$ cat src/rtl/uart_pkg.sv
// rtl/uart_pkg.sv - shared UART types and constants
package uart_pkg;

    localparam int UART_DATA_BITS    = 8;
    localparam int UART_CLKS_PER_BIT = 434;

    typedef enum logic [2:0] {
        IDLE,
        START,
        DATA,
        STOP,
        BREAK
    } uart_rx_state_t;

endpackage

$ cat src/rtl/uart_rx_if.sv
// rtl/uart_rx_if.sv - received-byte valid/ready handshake towards the bridge
interface uart_rx_if;
    import uart_pkg::*;

    logic [UART_DATA_BITS-1:0] data_o;
    logic                      valid_o;
    logic                      ready_i;

    modport master (output data_o, output valid_o, input ready_i);
    modport slave  (input data_o, input valid_o, output ready_i);
endinterface

$ cat src/rtl/sync2.sv
// rtl/sync2.sv - generic 2-flop synchroniser for asynchronous inputs
module sync2 #(
    parameter logic RESET_VAL = 1'b1
) (
    input  logic clk_i,
    input  logic rst_i,
    input  logic d,
    output logic q
);
    logic meta;

    always_ff @(posedge clk_i) begin
        if (rst_i) begin
            meta <= RESET_VAL;
            q    <= RESET_VAL;
        end else begin
            meta <= d;
            q    <= meta;
        end
    end
endmodule

$ cat src/rtl/uart_rx.sv
// rtl/uart_rx.sv - 8N1 serial receiver with one-byte holding register
module uart_rx
    import uart_pkg::*;
#(
    parameter int CLKS_PER_BIT = UART_CLKS_PER_BIT
) (
    input  logic              clk_i,
    input  logic              rst_i,
    input  logic              uart_rxd,
    uart_rx_if.master         rx,
    output logic              frame_err_o,
    output logic              overrun_o,
    output logic              busy_o
);
    localparam int            CW       = $clog2(CLKS_PER_BIT);
    localparam logic [CW-1:0] CNT_HALF = CW'(CLKS_PER_BIT / 2 - 1);
    localparam logic [CW-1:0] CNT_FULL = CW'(CLKS_PER_BIT - 1);
    localparam logic [2:0]    IDX_LAST = 3'(UART_DATA_BITS - 1);

    logic       rxd_s;
    logic       rxd_d_q;
    logic [1:0] settle_q;
    logic       fall;

    uart_rx_state_t            state_q, state_d;
    logic [CW-1:0]             cnt_q, cnt_d;
    logic [2:0]                idx_q, idx_d;
    logic [UART_DATA_BITS-1:0] shift_q, shift_d;
    logic [UART_DATA_BITS-1:0] data_q, data_d;
    logic                      valid_q, valid_d;
    logic                      frame_err_q, frame_err_d;
    logic                      overrun_q, overrun_d;

    sync2 #(.RESET_VAL(1'b1)) u_sync (
        .clk_i (clk_i),
        .rst_i (rst_i),
        .d     (uart_rxd),
        .q     (rxd_s)
    );

    // The synchroniser's reset value is not a real observation of the pin, so
    // the edge detector stays disarmed until the flops carry genuine samples.
    always_ff @(posedge clk_i) begin
        if (rst_i) begin
            settle_q <= 2'b00;
            rxd_d_q  <= 1'b0;
        end else begin
            settle_q <= {settle_q[0], 1'b1};
            rxd_d_q  <= rxd_s & settle_q[1];
        end
    end

    assign fall = rxd_d_q & ~rxd_s;

    always_ff @(posedge clk_i) begin
        if (rst_i) begin
            state_q     <= IDLE;
            cnt_q       <= '0;
            idx_q       <= '0;
            shift_q     <= '0;
            data_q      <= '0;
            valid_q     <= 1'b0;
            frame_err_q <= 1'b0;
            overrun_q   <= 1'b0;
        end else begin
            state_q     <= state_d;
            cnt_q       <= cnt_d;
            idx_q       <= idx_d;
            shift_q     <= shift_d;
            data_q      <= data_d;
            valid_q     <= valid_d;
            frame_err_q <= frame_err_d;
            overrun_q   <= overrun_d;
        end
    end

    always_comb begin
        state_d     = state_q;
        cnt_d       = cnt_q;
        idx_d       = idx_q;
        shift_d     = shift_q;
        data_d      = data_q;
        valid_d     = valid_q;
        frame_err_d = 1'b0;
        overrun_d   = 1'b0;

        if (valid_q && rx.ready_i) valid_d = 1'b0;

        case (state_q)
            IDLE: begin
                if (fall) begin
                    cnt_d   = CNT_HALF;
                    state_d = START;
                end
            end
            START: begin
                if (cnt_q == '0) begin
                    if (!rxd_s) begin
                        cnt_d   = CNT_FULL;
                        idx_d   = '0;
                        state_d = DATA;
                    end else begin
                        state_d = IDLE;
                    end
                end else begin
                    cnt_d = cnt_q - 1'b1;
                end
            end
            DATA: begin
                if (cnt_q == '0) begin
                    shift_d = {rxd_s, shift_q[UART_DATA_BITS-1:1]};
                    cnt_d   = CNT_FULL;
                    if (idx_q == IDX_LAST) state_d = STOP;
                    else                   idx_d   = idx_q + 1'b1;
                end else begin
                    cnt_d = cnt_q - 1'b1;
                end
            end
            STOP: begin
                if (cnt_q == '0) begin
                    if (!rxd_s) begin
                        frame_err_d = 1'b1;
                        state_d     = BREAK;
                    end else begin
                        // A byte being accepted this cycle frees the slot for the new one.
                        if (!valid_q || rx.ready_i) begin
                            data_d  = shift_q;
                            valid_d = 1'b1;
                        end else begin
                            overrun_d = 1'b1;
                        end
                        state_d = IDLE;
                    end
                end else begin
                    cnt_d = cnt_q - 1'b1;
                end
            end
            BREAK: begin
                if (rxd_s) state_d = IDLE;
            end
            default: state_d = IDLE;
        endcase
    end

    assign rx.data_o   = data_q;
    assign rx.valid_o  = valid_q;
    assign frame_err_o = frame_err_q;
    assign overrun_o   = overrun_q;
    assign busy_o      = (state_q != IDLE);
endmodule
$ cat src/flat_wrapper.sv
// flat-port wrapper written by rule: the top's interface ports become plain ports
module uart_rx_flat import uart_pkg::*;
#(
    parameter int CLKS_PER_BIT = UART_CLKS_PER_BIT
)
  (clk_i, rst_i, uart_rxd, frame_err_o, overrun_o, busy_o, rx_data_o, rx_valid_o, rx_ready_i);
  uart_rx_if rx_i ();
  input  logic clk_i;
  input  logic rst_i;
  input  logic uart_rxd;
  output logic frame_err_o;
  output logic overrun_o;
  output logic busy_o;
  output wire logic [$bits(rx_i.data_o)-1:0] rx_data_o;
  output wire logic [$bits(rx_i.valid_o)-1:0] rx_valid_o;
  input wire logic [$bits(rx_i.ready_i)-1:0] rx_ready_i;
  assign rx_data_o = rx_i.data_o;
  assign rx_valid_o = rx_i.valid_o;
  assign rx_i.ready_i = rx_ready_i;
  uart_rx #(.CLKS_PER_BIT(CLKS_PER_BIT)) u_core (.clk_i(clk_i), .rst_i(rst_i), .uart_rxd(uart_rxd), .rx(rx_i), .frame_err_o(frame_err_o), .overrun_o(overrun_o), .busy_o(busy_o));
endmodule
$ cat config.mk
export PLATFORM = ihp-sg13g2
export DESIGN_NAME = uart_rx_flat
export DESIGN_NICKNAME = d
export VERILOG_FILES = /design/src/rtl/uart_pkg.sv /design/src/rtl/uart_rx_if.sv /design/src/rtl/sync2.sv /design/src/rtl/uart_rx.sv /design/src/flat_wrapper.sv
export SDC_FILE = /design/constraint.sdc
export NUM_CORES = 1
export LEC_CHECK = 0
export BUFFER_PORTS_ARGS = -buffer_cell sg13g2_buf_2
export CAP_MARGIN = 20
export CORE_ASPECT_RATIO = 1.75
export CORE_UTILIZATION = 35
export CTS_CLUSTER_SIZE = 8
export DETAILED_ROUTE_END_ITERATION = 7
export GPL_TIMING_DRIVEN = 1
export PLACE_DENSITY = 0.54
export SYNTH_ARGS = -nofsm -noshare
export SYNTH_HDL_FRONTEND = slang
export SYNTH_SLANG_ARGS = --single-unit
$ cat constraint.sdc
create_clock -name clk_i -period 4 [get_ports clk_i]
set_clock_uncertainty 0.15 [all_clocks]
set_input_delay 0.8 -clock clk_i [delete_from_list [all_inputs] [get_ports clk_i]]
set_output_delay 0.8 -clock clk_i [all_outputs]
set_load 0.02 [all_outputs]
==> results of run 1 <==
[per-layer routing]
layer	global-route usage, %	up-vias	wire, um
Metal4	0.154	0	214
Metal3	5.96	24	1980
Metal1	-	812	-
Metal2	14.4	653	3510
Metal5	0	-	0
[cell families (layout without fill, tap and decap cells)]
kind of cell    count (synthesis)  after routing  share of synthesized area [%]
buf+inv                        15             41                           3.38
simple gates                   96             96                           25.0
compound gates                 39             39                           10.9
other cells                     1             39                          0.208
flops                          39             39                           54.8
mux                            11             11                           5.72
[layout make-up]
type | instances | share of cell area (%)
Timing Repair Buffer | 25 | 5.19
Multi-Input combinational cell | 146 | 36.1
Clock buffer | 9 | 3.25
Sequential cell | 39 | 47.5
Tie cell | 39 | 7.04
Clock inverter | 1 | 0.135
Inverter | 6 | 0.812
[power breakdown]
part | internal [mW] | total [mW] | switching, mW
Clock | 0.0832 | 0.174 | 0.0907
Combinational | 0.0402 | 0.104 | 0.0639
Sequential | 0.542 | 0.550 | 0.00826
[metrics by stage]
| step | util [%] | setup slack, ns | cell area, um^2 |
|---|---|---|---|
| 2_1_floorplan | - | 2.42 | 3760 |
| 3_3_place_gp | 40.4 | 2.08 | 3890 |
| 3_5_place_dp | 40.4 | 2.04 | 3890 |
| 4_1_cts | 41.8 | 2.01 | 4020 |
| 5_1_grt | 41.8 | 1.91 | 4020 |
| 6_report | 41.8 | 2.02 | 4020 |
[worst max-delay path by stage]
stage / from / to / slack, ns / cells after the start
2_1_floorplan: rx_ready_i / u_core.rx.data_o[0]$_SDFFE_PP0P_ / 2.42 / 5
3_3_place_gp: rx_ready_i / u_core.rx.data_o[5]$_SDFFE_PP0P_ / 2.08 / 5
3_5_place_dp: rx_ready_i / u_core.rx.data_o[5]$_SDFFE_PP0P_ / 2.04 / 5
4_1_cts: u_core.state_q[0]$_SDFFE_PP0P_ / busy_o / 2.01 / 4
5_1_grt: u_core.state_q[0]$_SDFFE_PP0P_ / busy_o / 1.91 / 4
6_report: u_core.state_q[0]$_SDFFE_PP0P_ / busy_o / 2.02 / 4
[worst max-delay path, delay by kind of cell (launching register included)]
family                 cells  cell delay (ns)
AND/OR/NAND/NOR            2             0.38
buffers and inverters      2             0.24
flip-flops                 1             0.18
[layout by cell type (no fill, tap or decap), types with 4 or more instances in the layout]
| cell type | count |
|---|---|
| a21oi_1 | 22 |
| and2_1 | 12 |
| buf_1 | 10 |
| buf_2 | 15 |
| buf_4 | 9 |
| dfrbpq_1 | 39 |
| inv_1 | 7 |
| mux2_1 | 11 |
| nand2_1 | 25 |
| nand2b_1 | 6 |
| nand3_1 | 4 |
| nor2_1 | 15 |
| nor2b_1 | 8 |
| nor3_1 | 7 |
| o21ai_1 | 10 |
| tiehi | 39 |
[registers in the layout, summed over array words and instances, names as in the netlist]
| signal | cells |
|---|---|
| u_core.cnt_q | 9 |
| u_core.frame_err_o | 1 |
| u_core.idx_q | 3 |
| u_core.overrun_o | 1 |
| u_core.rx.data_o | 8 |
| u_core.rx.valid_o | 1 |
| u_core.rxd_d_q | 1 |
| u_core.settle_q | 2 |
| u_core.shift_q | 8 |
| u_core.state_q | 3 |
| u_core.u_sync.meta | 1 |
| u_core.u_sync.q | 1 |
==> results, run 1 <==
- The run finished with clean final reports.
- In this run the post-CTS setup repair buffer count came out at 0.
- The count of nets left with antenna violations once routing finished came out at 0.
- TritonCTS built the clock tree.
- For this run, the number of Yosys warnings is 1.
- The layout filler cell count is a little over 600.
- The total power after layout is between 800 and 900 uW.
- The number of hold-slack violations in the final timing report was 0.
- At the pin with the least slew margin, the transition time is approximately 0.6 ns.
- The total overflow reported by the global router is 0.
- In this run the biggest area consumer among cell types represents ~55% of the synthesized area.
- The clock network latency to the later pin of the worst-skew pair is around 0.23 ns.
- At the end of the flow, the number of nets in the layout was 270.
- Setup slack on the worst reg-to-reg path comes out at roughly 2.2 ns.
- CTS placed an instance of buf_4 at the clock tree root.
- In this design, the stage delay of the slowest critical-path cell is 0.26 ns.
- The normalized max-slew margin is between 70% and 80%.
- After synthesis the cells add up to 3490 um^2.
- Synthesis produced a netlist whose cell count is ~200.
- The kind of start point of the critical path is a flip-flop.
- The placer congestion estimate is around 0.46.
- The TritonCTS sink count is 39.
- The via count of the first global-routing pass is about 1500.
- The boundary pin count is 16.
- The combined area of the multi-input logic cells is about 1500 um^2.
- The type of the most critical hold path is flip-flop to flip-flop.
- The core region is approximately 9600 um^2.
- The worst hold path terminates at u_core.settle_q[1]$_SDFF_PP0_.
- In the post-synthesis netlist, the biggest area contributors are dfrbpq_1 (55%), a21oi_1 (5.7%), mux2_1 (5.7%).
- The number of input and output port buffers inserted is 15.
- The first global-routing pass estimated 9.56 mm of wire.
- Summing all flip-flop and latch instances after layout gives between 1500 and 2000 um^2.
- The floorplan has 34 rows.
- The required time of the worst setup path is 3.05 ns.
- By startpoint and endpoint, the worst setup path is classified as flip-flop to output pin.
- The worst ir drop on vdd is about 0.0024 V.
- The total die area is around 18000 um^2.
- The H-tree was split into 3 levels.
- The endpoint kind of the worst setup timing path is an output pin.
- The post-detailed-route wirelength per cell is about 22 um.
- The clock passes through at most 2 buffers.
- In the final layout, the share of cells above drive strength 1 is between 10% and 20%.
- The floorplan step set the die width to between 100 and 150 um.
- The max-capacitance violation count is 0.
- The maximum fanout along the worst path is 8.
- Setup repair after global routing left no endpoint under its margin.
- The number of cells in the finished layout apart from fillers is 265.
- Entering global routing, the biggest net connects 9 pins.
- The worst register-to-register path begins at u_core.cnt_q[1]$_SDFFE_PP0P_.
- For this run, design rule violations remaining after detail routing come to 0.
- The commonest cells after synthesis are dfrbpq_1 (39), nand2_1 (25), a21oi_1 (22).
- In this run the static leakage power is between 300 and 400 nW.
- The number of pins exceeding their max-slew limit in the final report is 0.
- The initial utilization of the core area, before any placement, comes to about 36%.
- The number of storage elements in the synthesis netlist is 39.
- Counting cells, the worst reg-to-reg path comes to 5.
- Once placement completed, the tool counted placed cells totaling between 200 and 300.
- The initial antenna violation count was 0.
- After clock tree synthesis, the clock-pin slew on the worst setup and hold paths is ~0.040 ns.
- The total wire length is about 5.7 mm.
- The count of different cell masters after synthesis is 29.
- The reg-to-reg critical path endpoint is u_core.rx.data_o[0]$_SDFFE_PP0P_.
- Buffers inserted during clock tree synthesis total 9.
- The worst path in the final design needs a cycle of between 1.5 and 2 ns, including I/O delays and setup.
- Using the TritonRoute via totals, the vias-per-cell ratio works out to ~5.6.
- The biggest area contributor in the post-synthesis netlist is dfrbpq_1.
- The first TritonRoute pass finished after 4 iterations.
- Among all cell types in the netlist, the one instantiated most often is dfrbpq_1.
- Global routing consumed, over all layers together, a little under 5% of the routing resources.
- Measured along the y axis, the die boundary spans about 170 um.
- The design received a total of 0 well taps at floorplan.
- The highest achievable clock rate is 506 MHz.
- The layout overhead on the synthesized area is 15.3%.
- Along the worst hold path, the cell count comes to 1.
- The portion of the clock cycle consumed by the worst path in the final layout is between 40 and 50%.
- The worst hold path begins at u_core.settle_q[0]$_DFF_P_.
- Summing the sequential cell areas from Yosys gives 54.8% of the chip area.
- The worst hold slack after final layout is between 0.1 and 0.15 ns.
- For this design the ratio of total power to cell area is 206 nW/um^2.
- The number of buffers added to fix hold violations after cts is 0.
- The number of max-fanout violations in the final report was 0.
- Traced cell by cell, the critical path runs through buf_1 -> nor2_1 -> nand2_1 -> buf_2.
- The final total negative setup slack is 0 ns.
- The number of inserted diodes is 0.
- The critical path data arrival time is 1.03 ns.
- The critical-path cell with the highest stage delay is nor2_1.
- A synthesized cell averages roughly 17 um^2.
- The post-CTS resize count is 0.
- For this block, the initial DRC count from the detailed router was 67.
- The final count of negative-setup-slack endpoints is 0.
- The HPWL after detailed placement is 4.32 mm.
- The routed layout has between 1000 and 1500 vias.
- Among all flip-flop cells after synthesis, the most frequent one is dfrbpq_1.
(Power assumes the default switching activity.)
==> inputs of run 2 (changes only) <==
--- a/config.mk
+++ b/config.mk
@@ -5,6 +5,7 @@
 export SDC_FILE = /design/constraint.sdc
 export NUM_CORES = 1
 export LEC_CHECK = 0
+export ABC_AREA = 1
 export BUFFER_PORTS_ARGS = -buffer_cell sg13g2_buf_2
 export CAP_MARGIN = 20
 export CORE_ASPECT_RATIO = 1.75
@@ -12,7 +13,7 @@
 export CTS_CLUSTER_SIZE = 8
 export DETAILED_ROUTE_END_ITERATION = 7
 export GPL_TIMING_DRIVEN = 1
-export PLACE_DENSITY = 0.54
+export PLACE_DENSITY = 0.56
 export SYNTH_ARGS = -nofsm -noshare
 export SYNTH_HDL_FRONTEND = slang
 export SYNTH_SLANG_ARGS = --single-unit
==> constraint.sdc (replaced) <==
create_clock -name clk_i -period 1.7 [get_ports clk_i]
set_clock_uncertainty 0.15 [all_clocks]
set_input_delay 0.34 -clock clk_i [delete_from_list [all_inputs] [get_ports clk_i]]
set_output_delay 0.34 -clock clk_i [all_outputs]
set_load 0.02 [all_outputs]
==> results, run 2 <==
- Status: finished clean (unchanged).
- The number of storage elements in the synthesis netlist came to 39 (unchanged).
- The boundary pin count is 16 (unchanged).
- The startpoint of the tightest hold check path is u_core.u_sync.meta$_SDFF_PP1_ (was u_core.settle_q[0]$_DFF_P_).
- The endpoint kind of the worst setup timing path is a flip-flop (was output pin).
- The required time of the worst setup path is 1.66 ns (was 3.05 ns).
- The number of rows in the core area is 35 (was 34).
- The total global-route track usage is 4.81% (was 4.85%).
- The flip-flop count of the largest register, all copies and words added came to 9 (unchanged).
- The most used standard cell by instance count after synthesis is nand2_1 (was dfrbpq_1).
- Static timing analysis puts the maximum clock frequency at ~640 MHz.
- The total overflow reported by the global router is 0 (unchanged).
- The count of mapped cells out of synthesis is 241 (was 201).
- The final count of negative-setup-slack endpoints is 0 (unchanged).
- Biggest area contributors in the synthesized netlist: dfrbpq_1 (53%), nand2_1 (8.9%), nor2_1 (7.3%) (was dfrbpq_1 (55%), a21oi_1 (5.7%), mux2_1 (5.7%)).
- The number of tap instances is 0 (unchanged).
- The number of input and output port buffers inserted is 15 (unchanged).
- The startpoint of the worst setup timing path is u_core.cnt_q[0]$_SDFFE_PP0P_ (was u_core.state_q[0]$_SDFFE_PP0P_).
- The worst-case reg-to-reg path depth is 11 (was 5).
- The violation count after the first detailed-route iteration is 72 (was 67).
- The setup slack of the critical path after layout is 0.145 ns (was 2.02 ns).
- The post-layout instance area is 4150 um^2 (was 4020 um^2).
- The largest net degree at the start of global routing is 9 (unchanged).
- The critical path data arrival time was 1.51 ns (was 1.03 ns).
- The buffer and inverter count on the worst path was 2 (unchanged).
- The number of max-fanout violations in the final report is 0 (unchanged).
- The most instantiated flip-flop cell in the synthesis netlist is dfrbpq_1 (unchanged).
- The layout overhead on the synthesized area is 15.8% (was 15.3%).
- The standby leakage power is 373 nW (was 360 nW).
- The launching point of the worst reg2reg path was u_core.cnt_q[0]$_SDFFE_PP0P_ (was u_core.cnt_q[1]$_SDFFE_PP0P_).
- The delay of the slowest cell on the worst path came to 0.21 ns (was 0.26 ns).
- The share of the synthesized area in the top cell type is 53.3% (was 54.8%).
- The HPWL after detailed placement came to 4.40 mm (was 4.32 mm).
- The library cell used most frequently in the layout, excluding fill and tap cells, is nand2_1.
- The via count of the first global-routing pass came to 1556 (was 1511).
- Synth cell count leaders: nand2_1 (44), dfrbpq_1 (39), nor2_1 (36) (was dfrbpq_1 (39), nand2_1 (25), a21oi_1 (22)).
- The portion of the clock cycle consumed by the worst path in the final layout is 91.4%.
- The count of different cell masters after synthesis is 24 (was 29).
- The total iterations of the first detailed-routing run came to 4 (unchanged).
- The clock network latency to the later pin of the worst-skew pair was 0.23 ns (about the same).
- The TritonCTS sink count came to 39 (unchanged).
- The count of cells along the worst hold path is 1 (unchanged).
- The height of the chip is 169 um (was 167 um).
- For the finished layout, the period the worst path requires is 1.55 ns.
- The number of nets in the finished design is 317 (was 270).
- The total die area is 18800 um^2 (was 18500 um^2).
- The floorplan core area was 10000 um^2 (was 9620 um^2).
- The CTS tree is done (unchanged).
- The level count of the clock H-tree is 3 (unchanged).
- The final routed DRC violation total was 0 (unchanged).
- The mean area per synthesized cell is 14.9 um^2 (was 17.3 um^2).
- The final total negative setup slack is 0 ns (unchanged).
- The count of vias placed by the detailed router is 1588 (was 1489).
- The initial standard-cell utilization of the core is 35.7% (was 36.2%).
- The maximum root-to-sink buffer count is 2 (unchanged).
- The number of buffers added by the clock tree synthesis step came to 9 (unchanged).
- The number of hold-slack violations in the final timing report came to 0 (unchanged).
- The placer congestion estimate is 0.459 (was 0.465).
- The maximum fanout along the worst path was 8 (unchanged).
- The type of the worst setup path is flip-flop to flip-flop (was flip-flop to output pin).
- The total stage count of the critical path is 11 (was 4).
- Series of cell instances along the critical path: nor2_2 -> nand4_1 -> nor3_2 -> nand2_2 -> nor2_2 -> nand3_1 -> buf_4 -> buf_2 -> nand2_1 -> nand2_1 -> nor2_1 (was buf_1 -> nor2_1 -> nand2_1 -> buf_2).
- The critical-path cell with the highest stage delay is dfrbpq_1 (was nor2_1).
- The final antenna-violating net count is 0 (unchanged).
- The worst ir drop on vdd is 0.00544 V (was 0.00240 V).
- The number of pins exceeding their max-slew limit in the final report is 0 (unchanged).
- The worst hold slack after final layout is 0.116 ns (was 0.109 ns).
- Most used cells in the layout excluding fill and tap cells: nand2_1 (44), dfrbpq_1 (39), tiehi (39) (was dfrbpq_1 (39), tiehi (39), nand2_1 (25)).
- The actual transition at the worst max-transition pin came to 0.326 ns (was 0.608 ns).
- The type of the most critical hold path was flip-flop to flip-flop (unchanged).
- The fraction of final layout cells with drive strength greater than 1 is 11.5% (was 11.7%).
- Setup repair after global routing missed its margin: yes (was no).
- The number of warnings issued by yosys is 1 (unchanged).
- The number of buffers added to fix hold violations after cts is 0 (unchanged).
- The largest register by flop count is u_core.cnt_q (unchanged).
- The worst setup slack before clock tree synthesis is 0.0801 ns (was 2.04 ns).
- The sequential cell area fraction in the yosys report came to 53.3% (was 54.8%).
- The post-detailed-route wirelength per cell is 18.1 um (was 21.5 um).
- The family with the most delay on the worst path is simple AND/OR/NAND/NOR gates (unchanged).
- The clock-pin slew on the worst setup and hold paths was 0.04 ns (about the same).
- The wire length of the first global-routing pass is 9.66 mm (was 9.56 mm).
- The number of inserted diodes is 0 (unchanged).
- The kind of start point of the critical path is a flip-flop (unchanged).
- The initial antenna violation count was 0 (unchanged).
- The power density over the cells was 711 nW/um^2 (was 206 nW/um^2).
- The clock root buffer master is buf_4 (unchanged).
- The placement-stage cell area is 3980 um^2 (was 3890 um^2).
- The number of vias per cell is 5.09 (was 5.62).
- The max-capacitance violation count is 0 (unchanged).
- The combined area of all synthesized cells is 3580 um^2 (was 3490 um^2).
- The cell taking the most area after synthesis is dfrbpq_1 (unchanged).
- The x dimension of the die was 111 um (was 110 um).
- The normalized max-slew margin is 87.0% (was 75.8%).
- The layout filler cell count is 675 (was 613).
- The total wire length was 5.63 mm (was 5.71 mm).
==> run 2: changes by cell type after synthesis, moves of 10 or more <==
| cell | previous run | this run |
|---|---|---|
| nand2_1 | 25 | 44 |
| inv_1 | 6 | 34 |
| and2_1 | 12 | 0 |
| mux2_1 | 11 | 0 |
| nor2_1 | 15 | 36 |
| nand3_1 | 4 | 14 |
==> run 2: area by class of cell <==
| class | instances | area (um^2) | area share [%] |
|---|---|---|---|
| clock buffers | 9 | 131 | 3.15 |
| repair buffers | 30 | 256 | 6.17 |
| multi-input cells | 160 | 1380 | 33.2 |
| inverters | 34 | 185 | 4.46 |
| tie cells | 39 | 283 | 6.82 |
| flip-flops and latches | 39 | 1910 | 46.0 |
| clock inverters | 1 | 5.44 | 0.131 |
==> run 2: routing by layer <==
metal   GRT usage, %  routed length (um)  up-vias
Metal5             0                   0        -
Metal2          14.1                3400      650
Metal4         0.126                 268        0
Metal3          6.00                1960       35
Metal1             -                   -      903
==> run 2: stage by stage <==
stage	power, mW	std cells	utilization [%]
6_report	2.95	312	41.4
5_1_grt	3.17	312	41.4
4_1_cts	2.97	310	41.1
3_5_place_dp	2.56	300	39.7
3_3_place_gp	2.55	300	39.7
2_1_floorplan	2.32	279	-
==> run 2: logic make-up after synthesis <==
family	Yosys count	synth area share (%)
DFF	39	53.3
AOI/OAI and AO/OA	34	9.01
buffers and inverters	41	8.10
and+or+nand+nor	121	27.3
xor gates and xnor gates	5	2.03
other	1	0.203
==> run 2: worst register-to-register path: cells and delay by family (launching register included) <==
| family | cells | stage delay, ns |
|---|---|---|
| buffers and inverters | 2 | 0.21 |
| DFF | 1 | 0.21 |
| and+or+nand+nor | 9 | 0.86 |
==> run 2: path summary, 6_finish.rpt <==
path | slack [ns] | to
min reg2reg | 0.12 | u_core.u_sync.q$_SDFF_PP1_
max reg2reg | 0.15 | u_core.rx.data_o[2]$_SDFFE_PP0P_
max | 0.15 | u_core.rx.data_o[2]$_SDFFE_PP0P_
min | 0.12 | u_core.u_sync.q$_SDFF_PP1_
==> run 2: power by group <==
group	switching [mW]	internal [mW]
clock network	0.206	0.196
logic	0.631	0.368
registers	0.0765	1.47
==> run 2: what timing repair did <==
action	4_1_cts	5_1_grt
endpoints found under the setup margin	0	10
gates resized for setup	0	3
setup buffers	0	2
==> inputs of run 3 (changes only) <==
--- a/config.mk
+++ b/config.mk
@@ -6,14 +6,15 @@
 export NUM_CORES = 1
 export LEC_CHECK = 0
 export ABC_AREA = 1
-export BUFFER_PORTS_ARGS = -buffer_cell sg13g2_buf_2
 export CAP_MARGIN = 20
 export CORE_ASPECT_RATIO = 1.75
 export CORE_UTILIZATION = 35
+export CTS_BUF_LIST = sg13g2_buf_4
 export CTS_CLUSTER_SIZE = 8
 export DETAILED_ROUTE_END_ITERATION = 7
+export DONT_BUFFER_PORTS = 1
 export GPL_TIMING_DRIVEN = 1
-export PLACE_DENSITY = 0.56
+export PLACE_DENSITY = 0.54
 export SYNTH_ARGS = -nofsm -noshare
 export SYNTH_HDL_FRONTEND = slang
 export SYNTH_SLANG_ARGS = --single-unit
==> results, run 3 (same netlist as run 2, synthesis figures left out) <==
- Status: finished clean (unchanged).
- The violation count after the first detailed-route iteration is 90 (was 72).
- The worst hold slack after final layout is 0.0248 ns (was 0.116 ns).
- The total die area is 18800 um^2 (unchanged).
- The type of the most critical hold path was input pin to flip-flop (was flip-flop to flip-flop).
- The post-detailed-route wirelength per cell is 20.0 um (was 18.1 um).
- The layout filler cell count is 668 (was 675).
- The fraction of final layout cells with drive strength greater than 1 is 8.44% (was 11.5%).
- The final routed DRC violation total is 0 (unchanged).
- The placer congestion estimate is 0.449 (was 0.459).
- The sequential cell area in the final layout is 1910 um^2 (about the same).
- The via count of the first global-routing pass is 1470 (was 1556).
- Series of cell instances along the critical path: nor2_2 -> nand4_1 -> nor3_2 -> nand2_2 -> nor2_2 -> nand3_1 -> buf_2 -> nand2_1 -> nand2_1 -> nor2_1 (was nor2_2 -> nand4_1 -> nor3_2 -> nand2_2 -> nor2_2 -> nand3_1 -> buf_4 -> buf_2 -> nand2_1 -> nand2_1 -> nor2_1).
- The number of input and output port buffers inserted came to 0 (was 15).
- The final count of negative-setup-slack endpoints came to 0 (unchanged).
- The initial antenna violation count is 0 (unchanged).
- The delay of the slowest cell on the worst path is 0.20 ns (was 0.21 ns).
- The most common cell after layout, fill and taps aside is nand2_1 (unchanged).
- The kind of start point of the critical path is a flip-flop (unchanged).
- The normalized max-slew margin is 91.0% (was 87.0%).
- The boundary pin count is 16 (unchanged).
- The final core area utilization was 41.2% (was 41.4%).
- The number of tap instances is 0 (unchanged).
- The total power after layout came to 3.01 mW (was 2.95 mW).
- The type of the worst setup path is flip-flop to flip-flop (unchanged).
- The number of inserted diodes is 0 (unchanged).
- The combined area of the multi-input logic cells came to 1380 um^2 (about the same).
- The maximum root-to-sink buffer count is 2 (unchanged).
- The critical path data arrival time was 1.53 ns (was 1.51 ns).
- The number of vias per cell is 5.14 (was 5.09).
- The height of the chip came to 169 um (unchanged).
- The max-capacitance violation count came to 0 (unchanged).
- The x dimension of the die is 111 um (unchanged).
- The required time of the worst setup path came to 1.66 ns (about the same).
- The endpoint kind of the worst setup timing path is a flip-flop (unchanged).
- The standby leakage power is 375 nW (was 373 nW).
- The initial standard-cell utilization of the core is 35.7% (unchanged).
- The power density over the cells is 728 nW/um^2 (was 711 nW/um^2).
- The number of nets in the finished design is 313 (was 317).
- The number of hold-slack violations in the final timing report came to 0 (unchanged).
- The clock-pin slew on the worst setup and hold paths came to 0.04 ns (about the same).
- The count of vias placed by the detailed router is 1582 (was 1588).
- The CTS tree is done (unchanged).
- The wire length the detailed router placed on Metal2 is 3.72 mm (was 3.40 mm).
- The worst ir drop on vdd is 0.00476 V (was 0.00544 V).
- The floorplan core area is 10000 um^2 (unchanged).
- The total iterations of the first detailed-routing run came to 4 (unchanged).
- The HPWL after detailed placement is 4.59 mm (was 4.40 mm).
- The total overflow reported by the global router is 0 (unchanged).
- The largest register by flop count is u_core.cnt_q (unchanged).
- The number of rows in the core area is 35 (unchanged).
- The family with the most delay on the worst path is simple AND/OR/NAND/NOR gates (unchanged).
- The final antenna-violating net count is 0 (unchanged).
- The largest net degree at the start of global routing came to 15 (was 9).
- The TritonCTS sink count was 39 (unchanged).
- The number of buffers added by the clock tree synthesis step is 9 (unchanged).
- The highest achievable clock rate came to 637 MHz (was 643 MHz).
- The wire length of the first global-routing pass is 9.56 mm (was 9.66 mm).
- The level count of the clock H-tree came to 3 (unchanged).
- Most used cells in the layout excluding fill and tap cells: nand2_1 (43), tiehi (39), dfrbpq_1 (37) (was nand2_1 (44), dfrbpq_1 (39), tiehi (39)).
- The Metal4 routed wirelength is 374 um (was 268 um).
- The number of max-fanout violations in the final report is 0 (unchanged).
- The maximum fanout along the worst path was 7 (was 8).
- The flip-flop count of the largest register, all copies and words added is 9 (unchanged).
- The portion of the clock cycle consumed by the worst path in the final layout is 92.3% (was 91.4%).
- The time the worst path needs with I/O delays and setup was 1.57 ns (was 1.55 ns).
- The detailed-routed wire length on Metal3 came to 2.07 mm (was 1.96 mm).
- The critical-path cell with the highest stage delay was dfrbpq_2 (was dfrbpq_1).
- The worst setup slack before clock tree synthesis is 0.127 ns (was 0.0801 ns).
- The clock root buffer master is buf_4 (unchanged).
- The clock network latency to the later pin of the worst-skew pair is 0.23 ns (about the same).
- The setup slack of the critical path after layout is 0.131 ns (was 0.145 ns).
- The number of pins exceeding their max-slew limit in the final report was 0 (unchanged).
- The total wire length was 6.16 mm (was 5.63 mm).
- The total global-route track usage came to 4.87% (was 4.81%).
- The layout overhead on the synthesized area is 15.3% (was 15.8%).
- The buffer and inverter count on the worst path was 1 (was 2).
- The actual transition at the worst max-transition pin is 0.226 ns (was 0.326 ns).
run 3: cell type report:
cell class | count | area share, %
clock inverter | 1 | 0.132
timing repair buffer | 26 | 5.58
multi-input combinational | 160 | 33.5
clock buffer | 9 | 3.16
inverter | 34 | 4.48
sequential | 39 | 46.3
tie | 39 | 6.85
run 3: timing repair:
item | in CTS | in global routing
setup endpoints to repair | 0 | 10
resized for setup | 0 | 7
hold buffers | 1 | 2
endpoints found under the hold margin | 2 | 7
setup buffers | 0 | 8
run 3: through the flow:
step	setup TNS [ns]	cell area [um^2]	std cells
final	0	4130	308
after global routing	-0.00129	4130	308
after CTS	0	4020	298
after detailed placement	0	3870	287
after global placement	0	3870	287
after floorplan	0	3860	279
run 3: final timing paths:
kind                                              startpoint                               end  slack (ns)  depth (start not counted)
worst max-delay path            u_core.cnt_q[0]$_SDFFE_PP0P_  u_core.rx.data_o[5]$_SDFFE_PP0P_        0.13                         10
worst min-delay path                                   rst_i     u_core.frame_err_o$_SDFF_PP0_        0.02                          1
worst max register to register  u_core.cnt_q[0]$_SDFFE_PP0P_  u_core.rx.data_o[5]$_SDFFE_PP0P_        0.13                         10
worst min register to register    u_core.settle_q[0]$_DFF_P_     u_core.settle_q[1]$_SDFF_PP0_        0.11                          1
run 3: power by group:
part / total (mW) / internal, mW / switching [mW]
Clock: 0.408 / 0.196 / 0.212
Combinational: 1.04 / 0.405 / 0.635
Sequential: 1.56 / 1.48 / 0.0829
Total: 3.01 / 2.08 / 0.930
run 3: metal layers:
layer	vias up	part of all wire [%]	GRT usage, %
Metal3	42	34	5.92
Metal4	0	6.1	0
Metal1	885	-	-
Metal2	655	60	14.6
Metal5	-	0	0
run 3: worst reg2reg max path, stage by stage (launching register included):
cell and delay [ns]:
dfrbpq_2 0.20, nor2_2 0.08, nand4_1 0.19, nor3_2 0.18, nand2_2 0.11, nor2_2 0.10
nand3_1 0.14, buf_2 0.15, nand2_1 0.04, nand2_1 0.05, nor2_1 0.06
